[src/rtl/booth_mul_arbiter.sv]
`default_nettype none
// ============================================================================
// Module      : booth_mul_arbiter
// Description : Round-robin arbiter/sequencer sharing one radix-2 Booth
//               multiplier between two requesters. Optional macro
//               BOOTH_ZERO_BYPASS_EN returns zero products without running
//               the multiplier.
// Revision    : 1.0 - initial release
// ============================================================================
module booth_mul_arbiter #(
    parameter int WIDTH      = 16,
    parameter int RUN_CYCLES = WIDTH
) (
    input  logic                 clk,
    input  logic                 reset,

    input  logic                 req0_valid,
    output logic                 req0_ready,
    input  logic [WIDTH-1:0]     req0_m,
    input  logic [WIDTH-1:0]     req0_q,
    output logic                 rsp0_valid,
    input  logic                 rsp0_ready,
    output logic [2*WIDTH-1:0]   rsp0_p,

    input  logic                 req1_valid,
    output logic                 req1_ready,
    input  logic [WIDTH-1:0]     req1_m,
    input  logic [WIDTH-1:0]     req1_q,
    output logic                 rsp1_valid,
    input  logic                 rsp1_ready,
    output logic [2*WIDTH-1:0]   rsp1_p,

    output logic                 mul_reset,
    output logic                 mul_load,
    output logic [WIDTH-1:0]     mul_m,
    output logic [WIDTH-1:0]     mul_q,
    input  logic [2*WIDTH-1:0]   mul_p,
    output logic                 busy
);

    localparam int CNT_W = $clog2(RUN_CYCLES + 1);
    localparam logic [CNT_W-1:0] c_run_last = CNT_W'(RUN_CYCLES - 1);

    typedef enum logic [2:0] {
        S_IDLE = 3'd0,
        S_CLR  = 3'd1,
        S_LOAD = 3'd2,
        S_RUN  = 3'd3,
        S_CAP  = 3'd4,
        S_RESP = 3'd5
    } state_t;

    state_t               state_q,      state_d;
    logic                 last_grant_q, last_grant_d;
    logic                 owner_q,      owner_d;
    logic [CNT_W-1:0]     run_cnt_q,    run_cnt_d;
    logic [WIDTH-1:0]     op_m_q,       op_m_d;
    logic [WIDTH-1:0]     op_q_q,       op_q_d;
    logic [2*WIDTH-1:0]   rsp0_p_q,     rsp0_p_d;
    logic [2*WIDTH-1:0]   rsp1_p_q,     rsp1_p_d;
    logic                 rsp0_valid_q, rsp0_valid_d;
    logic                 rsp1_valid_q, rsp1_valid_d;
    logic                 mul_reset_q,  mul_reset_d;
    logic                 mul_load_q,   mul_load_d;
    logic                 busy_q,       busy_d;

    logic                 w_idle;
    logic                 w_grant0;
    logic                 w_grant1;
    logic [WIDTH-1:0]     w_sel_m;
    logic [WIDTH-1:0]     w_sel_q;
    logic                 w_rsp_ready;
`ifdef BOOTH_ZERO_BYPASS_EN
    logic                 w_zero;
`endif

    // On contention the requester that was not served last wins; reset
    // gating keeps ready low while the block is held in reset.
    assign w_idle   = reset && (state_q == S_IDLE);
    assign w_grant0 = w_idle && req0_valid && (!req1_valid ||  last_grant_q);
    assign w_grant1 = w_idle && req1_valid && (!req0_valid || !last_grant_q);

    assign w_sel_m     = w_grant1 ? req1_m : req0_m;
    assign w_sel_q     = w_grant1 ? req1_q : req0_q;
    assign w_rsp_ready = owner_q ? rsp1_ready : rsp0_ready;
`ifdef BOOTH_ZERO_BYPASS_EN
    assign w_zero      = (w_sel_m == '0) || (w_sel_q == '0);
`endif

    always_comb begin
        state_d      = state_q;
        last_grant_d = last_grant_q;
        owner_d      = owner_q;
        run_cnt_d    = run_cnt_q;
        op_m_d       = op_m_q;
        op_q_d       = op_q_q;
        rsp0_p_d     = rsp0_p_q;
        rsp1_p_d     = rsp1_p_q;

        case (state_q)
            S_IDLE: begin
                if (w_grant0 || w_grant1) begin
                    owner_d      = w_grant1;
                    last_grant_d = w_grant1;
                    op_m_d       = w_sel_m;
                    op_q_d       = w_sel_q;
                    state_d      = S_CLR;
`ifdef BOOTH_ZERO_BYPASS_EN
                    if (w_zero) begin
                        state_d = S_RESP;
                        if (w_grant1) begin
                            rsp1_p_d = '0;
                        end else begin
                            rsp0_p_d = '0;
                        end
                    end
`endif
                end
            end
            S_CLR: begin
                state_d = S_LOAD;
            end
            S_LOAD: begin
                run_cnt_d = '0;
                state_d   = S_RUN;
            end
            S_RUN: begin
                run_cnt_d = run_cnt_q + 1'b1;
                if (run_cnt_q == c_run_last) begin
                    state_d = S_CAP;
                end
            end
            S_CAP: begin
                if (owner_q) begin
                    rsp1_p_d = mul_p;
                end else begin
                    rsp0_p_d = mul_p;
                end
                state_d = S_RESP;
            end
            S_RESP: begin
                if (w_rsp_ready) begin
                    state_d = S_IDLE;
                end
            end
            default: begin
                state_d = S_IDLE;
            end
        endcase

        // Outputs are decoded from the next state so they register with it.
        mul_reset_d  = (state_d == S_IDLE) || (state_d == S_CLR);
        mul_load_d   = (state_d == S_LOAD);
        busy_d       = (state_d != S_IDLE);
        rsp0_valid_d = (state_d == S_RESP) && !owner_d;
        rsp1_valid_d = (state_d == S_RESP) &&  owner_d;
    end

    always_ff @(posedge clk or negedge reset) begin
        if (!reset) begin
            state_q      <= S_IDLE;
            last_grant_q <= 1'b1;
            owner_q      <= 1'b0;
            run_cnt_q    <= '0;
            op_m_q       <= '0;
            op_q_q       <= '0;
            rsp0_p_q     <= '0;
            rsp1_p_q     <= '0;
            rsp0_valid_q <= 1'b0;
            rsp1_valid_q <= 1'b0;
            mul_reset_q  <= 1'b1;
            mul_load_q   <= 1'b0;
            busy_q       <= 1'b0;
        end else begin
            state_q      <= state_d;
            last_grant_q <= last_grant_d;
            owner_q      <= owner_d;
            run_cnt_q    <= run_cnt_d;
            op_m_q       <= op_m_d;
            op_q_q       <= op_q_d;
            rsp0_p_q     <= rsp0_p_d;
            rsp1_p_q     <= rsp1_p_d;
            rsp0_valid_q <= rsp0_valid_d;
            rsp1_valid_q <= rsp1_valid_d;
            mul_reset_q  <= mul_reset_d;
            mul_load_q   <= mul_load_d;
            busy_q       <= busy_d;
        end
    end

    assign req0_ready = w_grant0;
    assign req1_ready = w_grant1;
    assign rsp0_valid = rsp0_valid_q;
    assign rsp1_valid = rsp1_valid_q;
    assign rsp0_p     = rsp0_p_q;
    assign rsp1_p     = rsp1_p_q;
    assign mul_reset  = mul_reset_q;
    assign mul_load   = mul_load_q;
    assign mul_m      = op_m_q;
    assign mul_q      = op_q_q;
    assign busy       = busy_q;

endmodule
`default_nettype wire

[config.mk]
export PLATFORM = ihp-sg13g2
export DESIGN_NAME = booth_mul_arbiter
export DESIGN_NICKNAME = d
export VERILOG_FILES = /design/src/rtl/booth_mul_arbiter.sv
export SDC_FILE = /design/constraint.sdc
export NUM_CORES = 1
export LEC_CHECK = 0
export ABC_AREA = 1
export BUFFER_PORTS_ARGS = -buffer_cell sg13g2_buf_2
export CAP_MARGIN = 10
export CORE_ASPECT_RATIO = 1.2
export CORE_UTILIZATION = 30
export CTS_BUF_LIST = sg13g2_buf_2 sg13g2_buf_4 sg13g2_buf_8
export CTS_CLUSTER_SIZE = 7
export DETAILED_ROUTE_END_ITERATION = 10
export GPL_ROUTABILITY_DRIVEN = 0
export SLEW_MARGIN = 25
export SYNTH_ARGS = -nofsm -noshare
export SYNTH_HDL_FRONTEND = slang
export SYNTH_SLANG_ARGS = --single-unit
[constraint.sdc]
create_clock -name clk -period 1.01 [get_ports clk]
set_input_delay 0.202 -clock clk [delete_from_list [all_inputs] [get_ports clk]]
set_output_delay 0.202 -clock clk [all_outputs]
set_load 0.05 [all_outputs]
# [After elaboration in Yosys (flattened, before gate mapping)]
# Cells that the tools add are included.
[word_totals] regBits=111 in_bits=102 output_inout_bits=103 word_cells=56
[op_classes] n_addsub=1 eq_ne=9 n_mux=10 n_bitwise=1 n_reduce_logical=22
[ops] op="2-to-1 mux 16 bit" n=2
[ops] op="case mux 3 bit (6 select lines)" n=1
[ops] op="case mux 5 bit (2 select lines)" n=1
[ops] op="== test 3 x 2 -> 1 bit, second input constant" n=3
[ops] op="== test 3 bit, second input constant" n=3
[ops] op="2-to-1 mux 3 bit" n=3
[ops] op="logical AND 1 bit" n=7
[ops] op="== test 3 x 1 -> 1 bit, second input constant" n=2
[ops] op="zero test 3 bit" n=2
[ops] op="AND reduction 2 bit" n=3
[ops] op="adder 5 x 1 -> 5 bit, second input constant" n=1
[ops] op="== test 5 x 4 -> 1 bit, second input constant" n=1
[ops] op="zero test 1 bit" n=4
[ops] op="logical OR 1 bit" n=4
[ops] op="2-to-1 mux 1 bit" n=3
[ops] op="nonzero test 3 bit" n=1
[ops] op="nonzero test 2 bit" n=1
[ops] op="NOT 1 bit" n=1

# [Logic depth before layout (Yosys ltp)]
# Gate-level depths: netlist of run 1.
[depth] ltp_word=9 mapped_depth=10 mapped_depth_nobuf=9

# [Worst setup path after synthesis of run 1]
# Ideal clock, no wire load.
[synth_path] path_type="register to register" start="reg state_q[0]" end="reg op_m_q[10], in the netlist mul_m[10]" setup_ns=0.120 arrival_ns=0.770 required_time_ns=0.890 setup_slack_ns=0.121 stages_incl_launch_ff=11 path_buffers=2 path_cell_list="dfrbpq_1 -> inv_4 -> nand2_2 -> nor2_2 -> nand2_2 -> buf_8 -> buf_8 -> nand2_1 -> nand2_1 -> nand2_1 -> nand2_1"
[synth_via] elab_chain_len=6
[synth_lines] element="start: declaration" line_no="53" text="state_t state_q, state_d;"
[synth_lines] element="start signal: assignment" line_no="175" text="state_q <= state_d;"
[synth_lines] element="zero test 3 bit (*)" line_no="79, 100"
[synth_lines] element="logical AND 1 bit" line_no="79" text="assign w_idle = reset && (state_q == S_IDLE);"
[synth_lines] element="logical AND 1 bit (on tied branches) (2 in a row)" line_no="80, 81"
[synth_lines] element="logical OR 1 bit" line_no="102" text="if (w_grant0 || w_grant1) begin"
[synth_lines] element="AND reduction 2 bit (no source line)"
[synth_lines] element="end signal: assignment" line_no="179" text="op_m_q <= op_m_d;"
[synth_lines] element="end: declaration" line_no="57" text="logic [WIDTH-1:0] op_m_q, op_m_d;"
# Mark *: on every way between the ends. The rest lies on a longest branch, timed or not.
# A chain may end at the register's enable or synchronous reset.

# [Final worst setup path of run 1]
[layout_path] start="reg state_q[2]" end="out req0_ready"
[layout_via] elab_chain_len=4
[layout_lines] element="zero test 3 bit" line_no="79"
[layout_lines] element="logical AND 1 bit" line_no="79"
[layout_lines] element="logical AND 1 bit (2 in a row)" line_no="80" text="assign w_grant0 = w_idle && req0_valid && (!req1_valid || last_grant_q);"
[layout_lines] element="end: declaration" line_no="18" text="output logic req0_ready,"
# Every way passes these cells.

==> flow_metrics.py, run 1 <==
metrics = {
    "setup_path": {
        "critPathCaptureType": "output pin",
        "crit_chain": "inv_2 -> nand2_2 -> nor2_2 -> buf_1 -> nand3_1 -> buf_2 -> inv_4 -> buf_8",
        "critical_path.slowest_cell": "dfrbpq_1",
        "cp_slowest_stage_delay_ns": 0.19,
        "worst-path-max-fanout": 3,
        "path_class": "reg2out",
        "timing.critical_path.required_ns": 0.81,
        "arrival_ns": 1.00,
        "crit_path_start_kind": "flip-flop",
    },
    "power": {
        "cellInternalPower_mw": 9.45,
        "leakagePower_nw": 1160,
        "power_density_nw_per_um2": 1010,
        "p_seq_frac": 0.558,
        "p_switching_mw": 3.87,
        "fin_total_pwr_mw": 13.3,
        "p_sw_frac": 0.290,
        "clkPwrFrac": 0.170,
        "power.share.combinational": 0.272,
        "ir_drop_mv": 9.41,
    },
    "yosys": {
        "syn-num-nets": 666,
        "synthDistinctLibCells": 20,
        "yosysWarnings": 1,
        "syn_area_sq_um": 9190,
        "synth_cells": 564,
        "ys_seq_area_frac": 0.592,
        "ys_seq_elements": 111,
        "netlist.area_leader.share": 0.592,
        "yosysTopAreaCell": "dfrbpq_1",
        "synth.area.top_cells": "dfrbpq_1 59%, nand2_1 18%, o21ai_1 6.4%, nand3_1 3.5%, inv_1 2.8%",
        "syn_area_per_cell_sq_um": 16.3,
    },
    "routing": {
        "drc": 0,
        "drt_wl_total_um": 22400,
        "via_per_inst": 5.18,
        "antenna_left": 0,
        "vias": 4586,
        "dr.pass1.iters": 4,
        "wl_per_cell_um": 25.3,
        "drtIter0Drc": 161,
    },
    "floorplanning": {
        "die_h_um": 227,
        "fp-row-count": 50,
        "initial_core_util": 0.305,
        "core_sq_um": 30100,
        "pin_count": 205,
        "die_area_sq_um": 44200,
        "tap_cells": 0,
        "fp.dieW_um": 195,
    },
    "sta": {
        "fin_ws_ns": -0.187,
        "setup_violations": 101,
        "fin_skew_ns": 0.00328,
        "grt_setup_unrepaired": "true",
        "drv_fanout": 1,
        "period_minus_slack_ns": 1.20,
        "fin_tns_setup_ns": -10.45,
        "finalHoldViolations": 0,
        "finalCritPeriodShare": 1.19,
        "tightest_slew_ns": 0.240,
        "drv_slew": 0,
        "max_slew_margin": 0.904,
        "fmax_mhz": 835,
    },
    "clocking": {
        "clkLatencyLatePin_ns": 0.23,
        "root_buffer": "buf_8",
        "tritoncts": "done",
        "clock_sink_count": 111,
        "cts-hold-fix-buffers": 0,
        "h-tree-depth": 4,
        "numCtsBuffers": 17,
        "path_clk_slew_ns": 0.03,
        "clock_path_buffers": 2,
    },
    "cells_and_area": {
        "fillCellCount": 1826,
        "area_delta_synth_final_pct": 42.9,
        "antennaDiodeCount": 0,
        "final_cells": 885,
        "drive_gt1_frac": 0.360,
        "nNetsFinal": 988,
    },
    "placed_design": {
        "placed_cells": 848,
        "portBuffers": 204,
        "post-dp-hpwl_um": 17800,
    },
    "run_status": {
        "violations": "fanout limit, setup timing",
        "status": "complete, but fails checks",
    },
    "global_route": {
        "grt_util_all_layers": 0.0668,
        "grt_pass1_wl_um": 33400,
        "grt_antenna_before_repair": 0,
        "grt_overflow": 0,
        "grt_max_degree": 17,
        "grt_pass1_vias": 4874,
    },
    "worst_hold_path": {
        "min_path_type": "in2reg",
    },
    "job": {
        "maxCapViolCount": 0,
    },
}
routing by layer:
metal	track usage	part of all wire	wire (um)
Metal2	0.155	0.51	11500
Metal5	0	0	0
Metal3	0.116	0.48	10700
Metal4	0	0.010	228
placed cells by master, fill, tap and decap left out:
master    instances
nor2b_1           3
nand3_1          35
inv_2             4
nand3b_1          1
nand2_2          12
buf_8            44
buf_2           217
nor2_1            8
a21o_1            1
a21oi_2           4
nand2_1         222
buf_16           17
nor3_2            1
nor3_1            1
buf_1            64
nor2_2            7
a21oi_1           7
inv_4             3
dfrbpq_1        111
nand2b_1          1
o21ai_1          65
inv_1            47
buf_4            10
flip-flops by register name, summed over array words and instances (netlist names):
signal and cells:
rsp1_valid 1, mul_q 16, rsp1_p 32, last_grant_q 1, mul_load 1, state_q 3
mul_reset 1, owner_q 1, run_cnt_q 5, rsp0_p 32, mul_m 16, busy 1
rsp0_valid 1
cell type report:
| type | count | area (sq um) | area share |
|---|---|---|---|
| inverters | 53 | 312 | 0.0238 |
| clock buffers | 17 | 401 | 0.0305 |
| clock inverters | 1 | 5.44 | 0.000414 |
| multi-input cells | 368 | 2990 | 0.228 |
| repair buffers | 335 | 3990 | 0.303 |
| flip-flops and latches | 111 | 5440 | 0.414 |
cell usage after synthesis:
cell type  number
nand2b_1        1
nand2_1       231
nor2_1         13
inv_2           3
nand3_1        35
a21o_1          1
a21oi_1        10
o21ai_1        65
buf_2           5
inv_4           2
dfrbpq_1      111
nor3_1          2
a21oi_2         1
buf_4          17
inv_1          48
nand3b_1        1
buf_8          10
nand2_2         3
nor2_2          2
nor2b_1         3
kinds of logic after synthesis:
group	after synthesis	share of synthesized area
buf+inv	85	0.0906
simple gates	291	0.241
flops	111	0.592
compound gates	77	0.0770
stage by stage:
step / util / setup slack (ns) / hold WS, ns / instance area (sq um)
4_1_cts: 0.422 / -0.194 / 0.133 / 12700
3_5_place_dp: 0.391 / -0.189 / 0.280 / 11800
2_1_floorplan: - / 0.121 / 0.275 / 9190
5_1_grt: 0.436 / -0.281 / 0.129 / 13100
3_3_place_gp: 0.390 / -0.147 / 0.276 / 11800
6_report: 0.436 / -0.187 / 0.157 / 13100
worst max-delay path: cells and delay by family, from the launching register on:
kind	cells	cell delay [ns]
flip-flops	1	0.19
AND/OR/NAND/NOR	3	0.23
buffers and inverters	5	0.35
final timing paths:
| kind | slack (ns) | cells past startpoint | from | end |
|---|---|---|---|---|
| hold reg to reg | 0.29 | 2 | rsp0_p[16] | rsp0_p[16] |
| setup reg to reg | -0.18 | 13 | state_q[2] | mul_q[11] |
| hold / removal | 0.16 | 3 | mul_p[7] | rsp1_p[7] |
| min in group asynchronous | 0.41 | 2 | reset | state_q[0] |
| max in group asynchronous | 0.10 | 4 | reset | rsp1_p[21] |
| setup / recovery | -0.19 | 8 | state_q[2] | req0_ready |
timing repair:
action / CTS / global route
setup endpoints to repair: 66 / 104
pin swaps: 14 / 13
gates resized for setup: 48 / 42
setup buffers: 9 / 16
power groups by stage:
stage | Combinational, mW | Clock, mW | Sequential (mW)
detailed placement | 3.55 | 0 | 7.48
global placement | 3.50 | 0 | 7.48
floorplan | 0.895 | 0 | 8.80
finish | 3.62 | 2.27 | 7.43
global route | 3.87 | 2.48 | 7.53
CTS | 3.57 | 2.34 | 7.45
(Power assumes the default switching activity.)
==> run 2, diff against run 1 <==
--- a/config.mk
+++ b/config.mk
@@ -14,6 +14,7 @@
 export CTS_CLUSTER_SIZE = 7
 export DETAILED_ROUTE_END_ITERATION = 10
 export GPL_ROUTABILITY_DRIVEN = 0
+export SETUP_SLACK_MARGIN = 0.1
 export SLEW_MARGIN = 25
 export SYNTH_ARGS = -nofsm -noshare
 export SYNTH_HDL_FRONTEND = slang
==> flow_metrics.py, run 2 (synthesis results as in run 1) <==
metrics = {
    "run_status": {
        "status": "complete, but fails checks",
        "violations": "fanout limit, setup timing",
    },
    "sta": {
        "period_minus_slack_ns": 1.18,
        "drv_fanout": 1,
        "finalCritPeriodShare": 1.17,
        "fmax_mhz": 849,
        "finalHoldViolations": 0,
        "setup_violations": 97,
        "fin_ws_ns": -0.168,
        "tightest_slew_ns": 0.224,
        "drv_slew": 0,
        "max_slew_margin": 0.911,
        "grt_setup_unrepaired": "true",
        "fin_skew_ns": 0.00311,
    },
    "placed_design": {
        "dpl_cell_area_sq_um": 11800,
        "post-dp-hpwl_um": 17800,
        "portBuffers": 204,
    },
    "power": {
        "p_sw_frac": 0.292,
        "p_switching_mw": 3.92,
        "power_density_nw_per_um2": 981,
        "p_seq_frac": 0.554,
        "cellInternalPower_mw": 9.51,
        "fin_total_pwr_mw": 13.4,
        "ir_drop_mv": 9.20,
        "clkPwrFrac": 0.169,
        "power.share.combinational": 0.277,
        "leakagePower_nw": 1140,
    },
    "global_route": {
        "grt_util_all_layers": 0.0676,
        "grt_antenna_before_repair": 0,
        "gr-usage-metal4": 0,
        "grt_overflow": 0,
        "grt_max_degree": 17,
        "metal2_usage": 0.158,
        "grt_pass1_vias": 4924,
        "grt_pass1_wl_um": 33900,
        "grt_use_metal3": 0.117,
        "grt-busiest-layer": "Metal2",
    },
    "routing": {
        "dr.pass1.iters": 4,
        "drtIter0Drc": 178,
        "via_per_inst": 5.14,
        "antenna_left": 0,
        "wl_per_cell_um": 25.3,
        "drc": 0,
        "drt_wl_total_um": 22600,
        "vias": 4593,
    },
    "cells_and_area": {
        "drive_gt1_frac": 0.403,
        "nNetsFinal": 996,
        "area_delta_synth_final_pct": 49.0,
        "antennaDiodeCount": 0,
        "final_cell_mix": "227 x buf_2, 210 x nand2_1, 111 x dfrbpq_1",
        "final_common_cell": "buf_2",
        "fin_area_sq_um": 13700,
    },
    "floorplanning": {
        "fp.dieW_um": 195,
        "tap_cells": 0,
        "core_sq_um": 30100,
        "die_h_um": 227,
        "pin_count": 205,
        "fp-row-count": 50,
        "initial_core_util": 0.305,
        "die_area_sq_um": 44200,
    },
    "setup_path": {
        "critPathCaptureType": "output pin",
        "path_buf_inv": 5,
        "arrival_ns": 0.98,
        "crit_chain": "inv_2 -> nand2_2 -> nor2_2 -> buf_1 -> nand3_1 -> buf_2 -> inv_4 -> buf_8",
        "crit_path_start_kind": "flip-flop",
        "critical_path.top_delay_family": "buffers and inverters",
        "cp_slowest_stage_delay_ns": 0.18,
        "path_class": "reg2out",
        "worst-path-max-fanout": 3,
        "critical_path.slowest_cell": "dfrbpq_1",
        "timing.critical_path.required_ns": 0.81,
    },
    "clocking": {
        "path_clk_slew_ns": 0.03,
        "clock_path_buffers": 2,
        "clkLatencyLatePin_ns": 0.23,
        "root_buffer": "buf_8",
        "numCtsBuffers": 17,
        "clock_sink_count": 111,
        "tritoncts": "done",
        "h-tree-depth": 4,
    },
    "worst_hold_path": {
        "min_path_type": "in2reg",
    },
    "job": {
        "maxCapViolCount": 0,
    },
}
-- run 2: changes by cell type in the layout (fill, tap and decap cells not counted), moves of 9 or more --
| cell | change |
|---|---|
| nand2_1 | -12 |
| nand2_2 | +12 |
| buf_2 | +10 |
| buf_1 | -12 |
| buf_16 | +9 |
-- run 2: final timing paths --
check,from,endpoint,slack [ns],cells after the start
max,state_q[1],req0_ready,-0.17,8
min,mul_p[27],rsp1_p[27],0.16,3
max reg2reg,state_q[1],mul_q[11],-0.14,12
min reg2reg,rsp0_p[16],rsp0_p[16],0.29,2
max in group asynchronous,reset,rsp1_p[13],0.17,4
min in group asynchronous,reset,state_q[0],0.39,2
-- run 2: stage by stage --
step | cells | hold WS, ns | TNS, ns | utilization | setup slack [ns]
after floorplan | 564 | 0.275 | 0 | - | 0.121
after global placement | 847 | 0.276 | -10.98 | 0.390 | -0.147
after detailed placement | 848 | 0.280 | -14.36 | 0.391 | -0.189
after CTS | 879 | 0.132 | -6.57 | 0.441 | -0.194
after global routing | 893 | 0.129 | -17.48 | 0.454 | -0.254
final | 893 | 0.159 | -8.21 | 0.454 | -0.168
-- run 2: power by group through the flow --
stage / combinational [mW] / sequential [mW] / clock [mW]
after CTS: 3.64 / 7.45 / 2.34
final: 3.72 / 7.45 / 2.27
after global routing: 3.97 / 7.54 / 2.48
after global placement: 3.50 / 7.48 / 0
after detailed placement: 3.55 / 7.48 / 0
after floorplan: 0.895 / 8.80 / 0
-- run 2: what timing repair did --
action / CTS / global route
hold buffers: 0 / 0
resized for setup: 111 / 39
setup buffers: 13 / 14
setup endpoints to repair: 118 / 147
pin swaps: 19 / 50
-- run 2: layout make-up --
type / instances / area (sq um)
Inverter: 53 / 314
Fill cell: 1778 / 16400
Clock inverter: 1 / 5.44
Clock buffer: 17 / 401
Sequential cell: 111 / 5440
Multi-Input combinational cell: 368 / 3070
Timing Repair Buffer: 343 / 4460
-- run 2: worst min-delay path: cells and delay by family --
| kind | cells | cell delay (ns) |
|---|---|---|
| buffers and inverters | 2 | 0.10 |
| AO/OA/AOI/OAI | 1 | 0.06 |
-- run 2: routing by layer --
metal / routed length [um] / up-vias
Metal1: - / 2516
Metal2: 11700 / 2040
Metal3: 10700 / 37
Metal4: 181 / 0
Metal5: 0 / -
==> run 3, diff against run 2 <==
--- a/config.mk
+++ b/config.mk
@@ -5,7 +5,6 @@
 export SDC_FILE = /design/constraint.sdc
 export NUM_CORES = 1
 export LEC_CHECK = 0
-export ABC_AREA = 1
 export BUFFER_PORTS_ARGS = -buffer_cell sg13g2_buf_2
 export CAP_MARGIN = 10
 export CORE_ASPECT_RATIO = 1.2
==> flow_metrics.py, run 3 <==
metrics = {
    "sta": {
        "fin_skew_ns": 0.00559,
        "grt_setup_unrepaired": "true",
        "drv_fanout": 1,
        "fin_tns_setup_ns": -2.55,
        "fmax_mhz": 880,
        "period_minus_slack_ns": 1.14,
        "fin_ws_ns": -0.127,
        "setup_violations": 58,
        "finalCritPeriodShare": 1.13,
        "drv_slew": 0,
        "max_slew_margin": 0.914,
        "finalHoldViolations": 0,
        "tightest_slew_ns": 0.215,
    },
    "setup_path": {
        "timing.critical_path.required_ns": 1.13,
        "crit_path_start_kind": "flip-flop",
        "cp_slowest_stage_delay_ns": 0.19,
        "crit_path_frequent_cell": "buf_8",
        "worst-path-max-fanout": 3,
        "crit_chain": "nand2b_1 -> and4_1 -> buf_8 -> buf_2 -> buf_8 -> buf_8 -> mux2_2 -> mux2_1",
        "rrSetupSlack_ns": -0.13,
        "arrival_ns": 1.25,
        "path_class": "reg2reg",
        "path_buf_inv": 4,
        "critPathCaptureType": "flip-flop",
        "critical_path.slowest_cell": "dfrbpq_2",
        "critical_path.top_delay_family": "buffers and inverters",
    },
    "power": {
        "leakagePower_nw": 1090,
        "power_density_nw_per_um2": 970,
        "ir_drop_mv": 11.4,
    },
    "global_route": {
        "grt_antenna_before_repair": 0,
        "grt_max_degree": 17,
        "grt_overflow": 0,
        "grt_util_all_layers": 0.0616,
        "grt_pass1_wl_um": 28600,
        "grt_pass1_vias": 3866,
    },
    "yosys": {
        "synth_most_common_cell": "mux2_1",
        "netlist.area_leader.share": 0.632,
        "yosysWarnings": 1,
        "ys_seq_area_frac": 0.632,
        "synthDistinctLibCells": 26,
        "ys_seq_elements": 111,
        "ys_top_cells_by_count": "125 x mux2_1, 111 x dfrbpq_1, 8 x nand2_1",
        "syn-num-nets": 413,
        "synth_cells": 311,
        "yosysTopAreaCell": "dfrbpq_1",
        "syn_area_per_cell_sq_um": 27.7,
        "synth.area.top_cells": "dfrbpq_1 63%, mux2_1 26%, buf_16 1.6%, buf_8 1.1%, mux2_2 0.93%",
        "synthFlopType": "dfrbpq_1",
        "syn_area_sq_um": 8600,
    },
    "clocking": {
        "h-tree-depth": 4,
        "numCtsBuffers": 17,
        "clock_sink_count": 111,
        "clock_path_buffers": 2,
        "clkLatencyLatePin_ns": 0.23,
        "cts-hold-fix-buffers": 0,
        "path_clk_slew_ns": 0.04,
        "tritoncts": "done",
        "root_buffer": "buf_8",
    },
    "cells_and_area": {
        "fillCellCount": 1626,
        "nNetsFinal": 709,
        "antennaDiodeCount": 0,
        "fin_util": 0.434,
        "final_cell_mix": "232 x buf_2, 125 x mux2_1, 105 x dfrbpq_1",
        "area_delta_synth_final_pct": 40.9,
        "final_common_cell": "buf_2",
        "drive_gt1_frac": 0.495,
    },
    "routing": {
        "antenna_left": 0,
        "vias": 3348,
        "drc": 0,
        "via_per_inst": 5.40,
        "wl_per_cell_um": 31.0,
        "drt_wl_total_um": 19200,
        "dr.pass1.iters": 4,
        "drtIter0Drc": 96,
    },
    "run_status": {
        "violations": "fanout limit, setup timing",
        "status": "complete, but fails checks",
    },
    "placed_design": {
        "post-dp-hpwl_um": 15300,
        "portBuffers": 204,
    },
    "floorplanning": {
        "die_h_um": 220,
        "initial_core_util": 0.308,
        "pin_count": 205,
        "tap_cells": 0,
        "fp-row-count": 48,
        "fp.dieW_um": 190,
        "die_area_sq_um": 41800,
        "core_sq_um": 28000,
    },
    "worst_hold_path": {
        "min_path_type": "in2reg",
    },
    "job": {
        "maxCapViolCount": 0,
    },
}
-- run 3: area by class of cell --
cell class	instances	area, sq um	area share
Clock buffer	31	528	0.0436
Clock inverter	1	5.44	0.000449
Inverter	6	34.5	0.00284
Multi-Input combinational cell	178	2880	0.238
Sequential cell	111	5450	0.449
Timing Repair Buffer	293	3230	0.266
-- run 3: cell families (layout without fill, tap and decap cells) --
logic type | after synthesis | in the layout | synth area share
buffers and inverters | 22 | 331 | 0.0416
multiplexers | 129 | 129 | 0.273
AND/OR/NAND/NOR | 34 | 34 | 0.0367
AO/OA/AOI/OAI | 15 | 15 | 0.0167
flip-flops | 111 | 111 | 0.632
-- run 3: timing repair --
action	4_1_cts	5_1_grt
gates resized for setup	30	29
pin swaps	4	5
cloned	0	0
setup endpoints to repair	105	173
setup buffers	17	5
-- run 3: worst paths after layout --
| path | depth (start not counted) | startpoint | to |
|---|---|---|---|
| setup / recovery | 8 | last_grant_q | mul_q[0] |
| hold / removal | 2 | mul_p[19] | rsp0_p[19] |
| setup reg to reg | 8 | last_grant_q | mul_q[0] |
| hold reg to reg | 1 | rsp1_p[1] | rsp1_p[1] |
| max in group asynchronous | 4 | reset | rsp1_p[0] |
| min in group asynchronous | 2 | reset | mul_q[0] |
-- run 3: report_power, final --
part	switching (mW)	total, mW	internal, mW
logic	1.37	2.22	0.855
registers	0.248	6.96	6.71
clock network	1.08	2.58	1.50
total	2.70	11.8	9.06
-- run 3: per-stage QoR --
| step | area (sq um) | hold WS (ns) | setup WS [ns] | power, mW | instances |
|---|---|---|---|---|---|
| floorplan | 8640 | 0.272 | -0.0294 | 8.26 | 311 |
| global placement | 10900 | 0.298 | -0.146 | 9.06 | 566 |
| detailed placement | 10900 | 0.309 | -0.187 | 9.10 | 566 |
| CTS | 11900 | 0.146 | -0.145 | 11.8 | 615 |
| global route | 12100 | 0.139 | -0.200 | 12.2 | 620 |
| finish | 12100 | 0.167 | -0.127 | 11.8 | 620 |
-- run 3: per-layer routing --
metal	track usage	vias to the layer above	wire length [um]	part of all wire
Metal1	-	1814	-	-
Metal2	0.145	1528	10100	0.53
Metal3	0.105	6	9070	0.47
Metal4	0	0	12	0.00063
Metal5	0	-	0	0
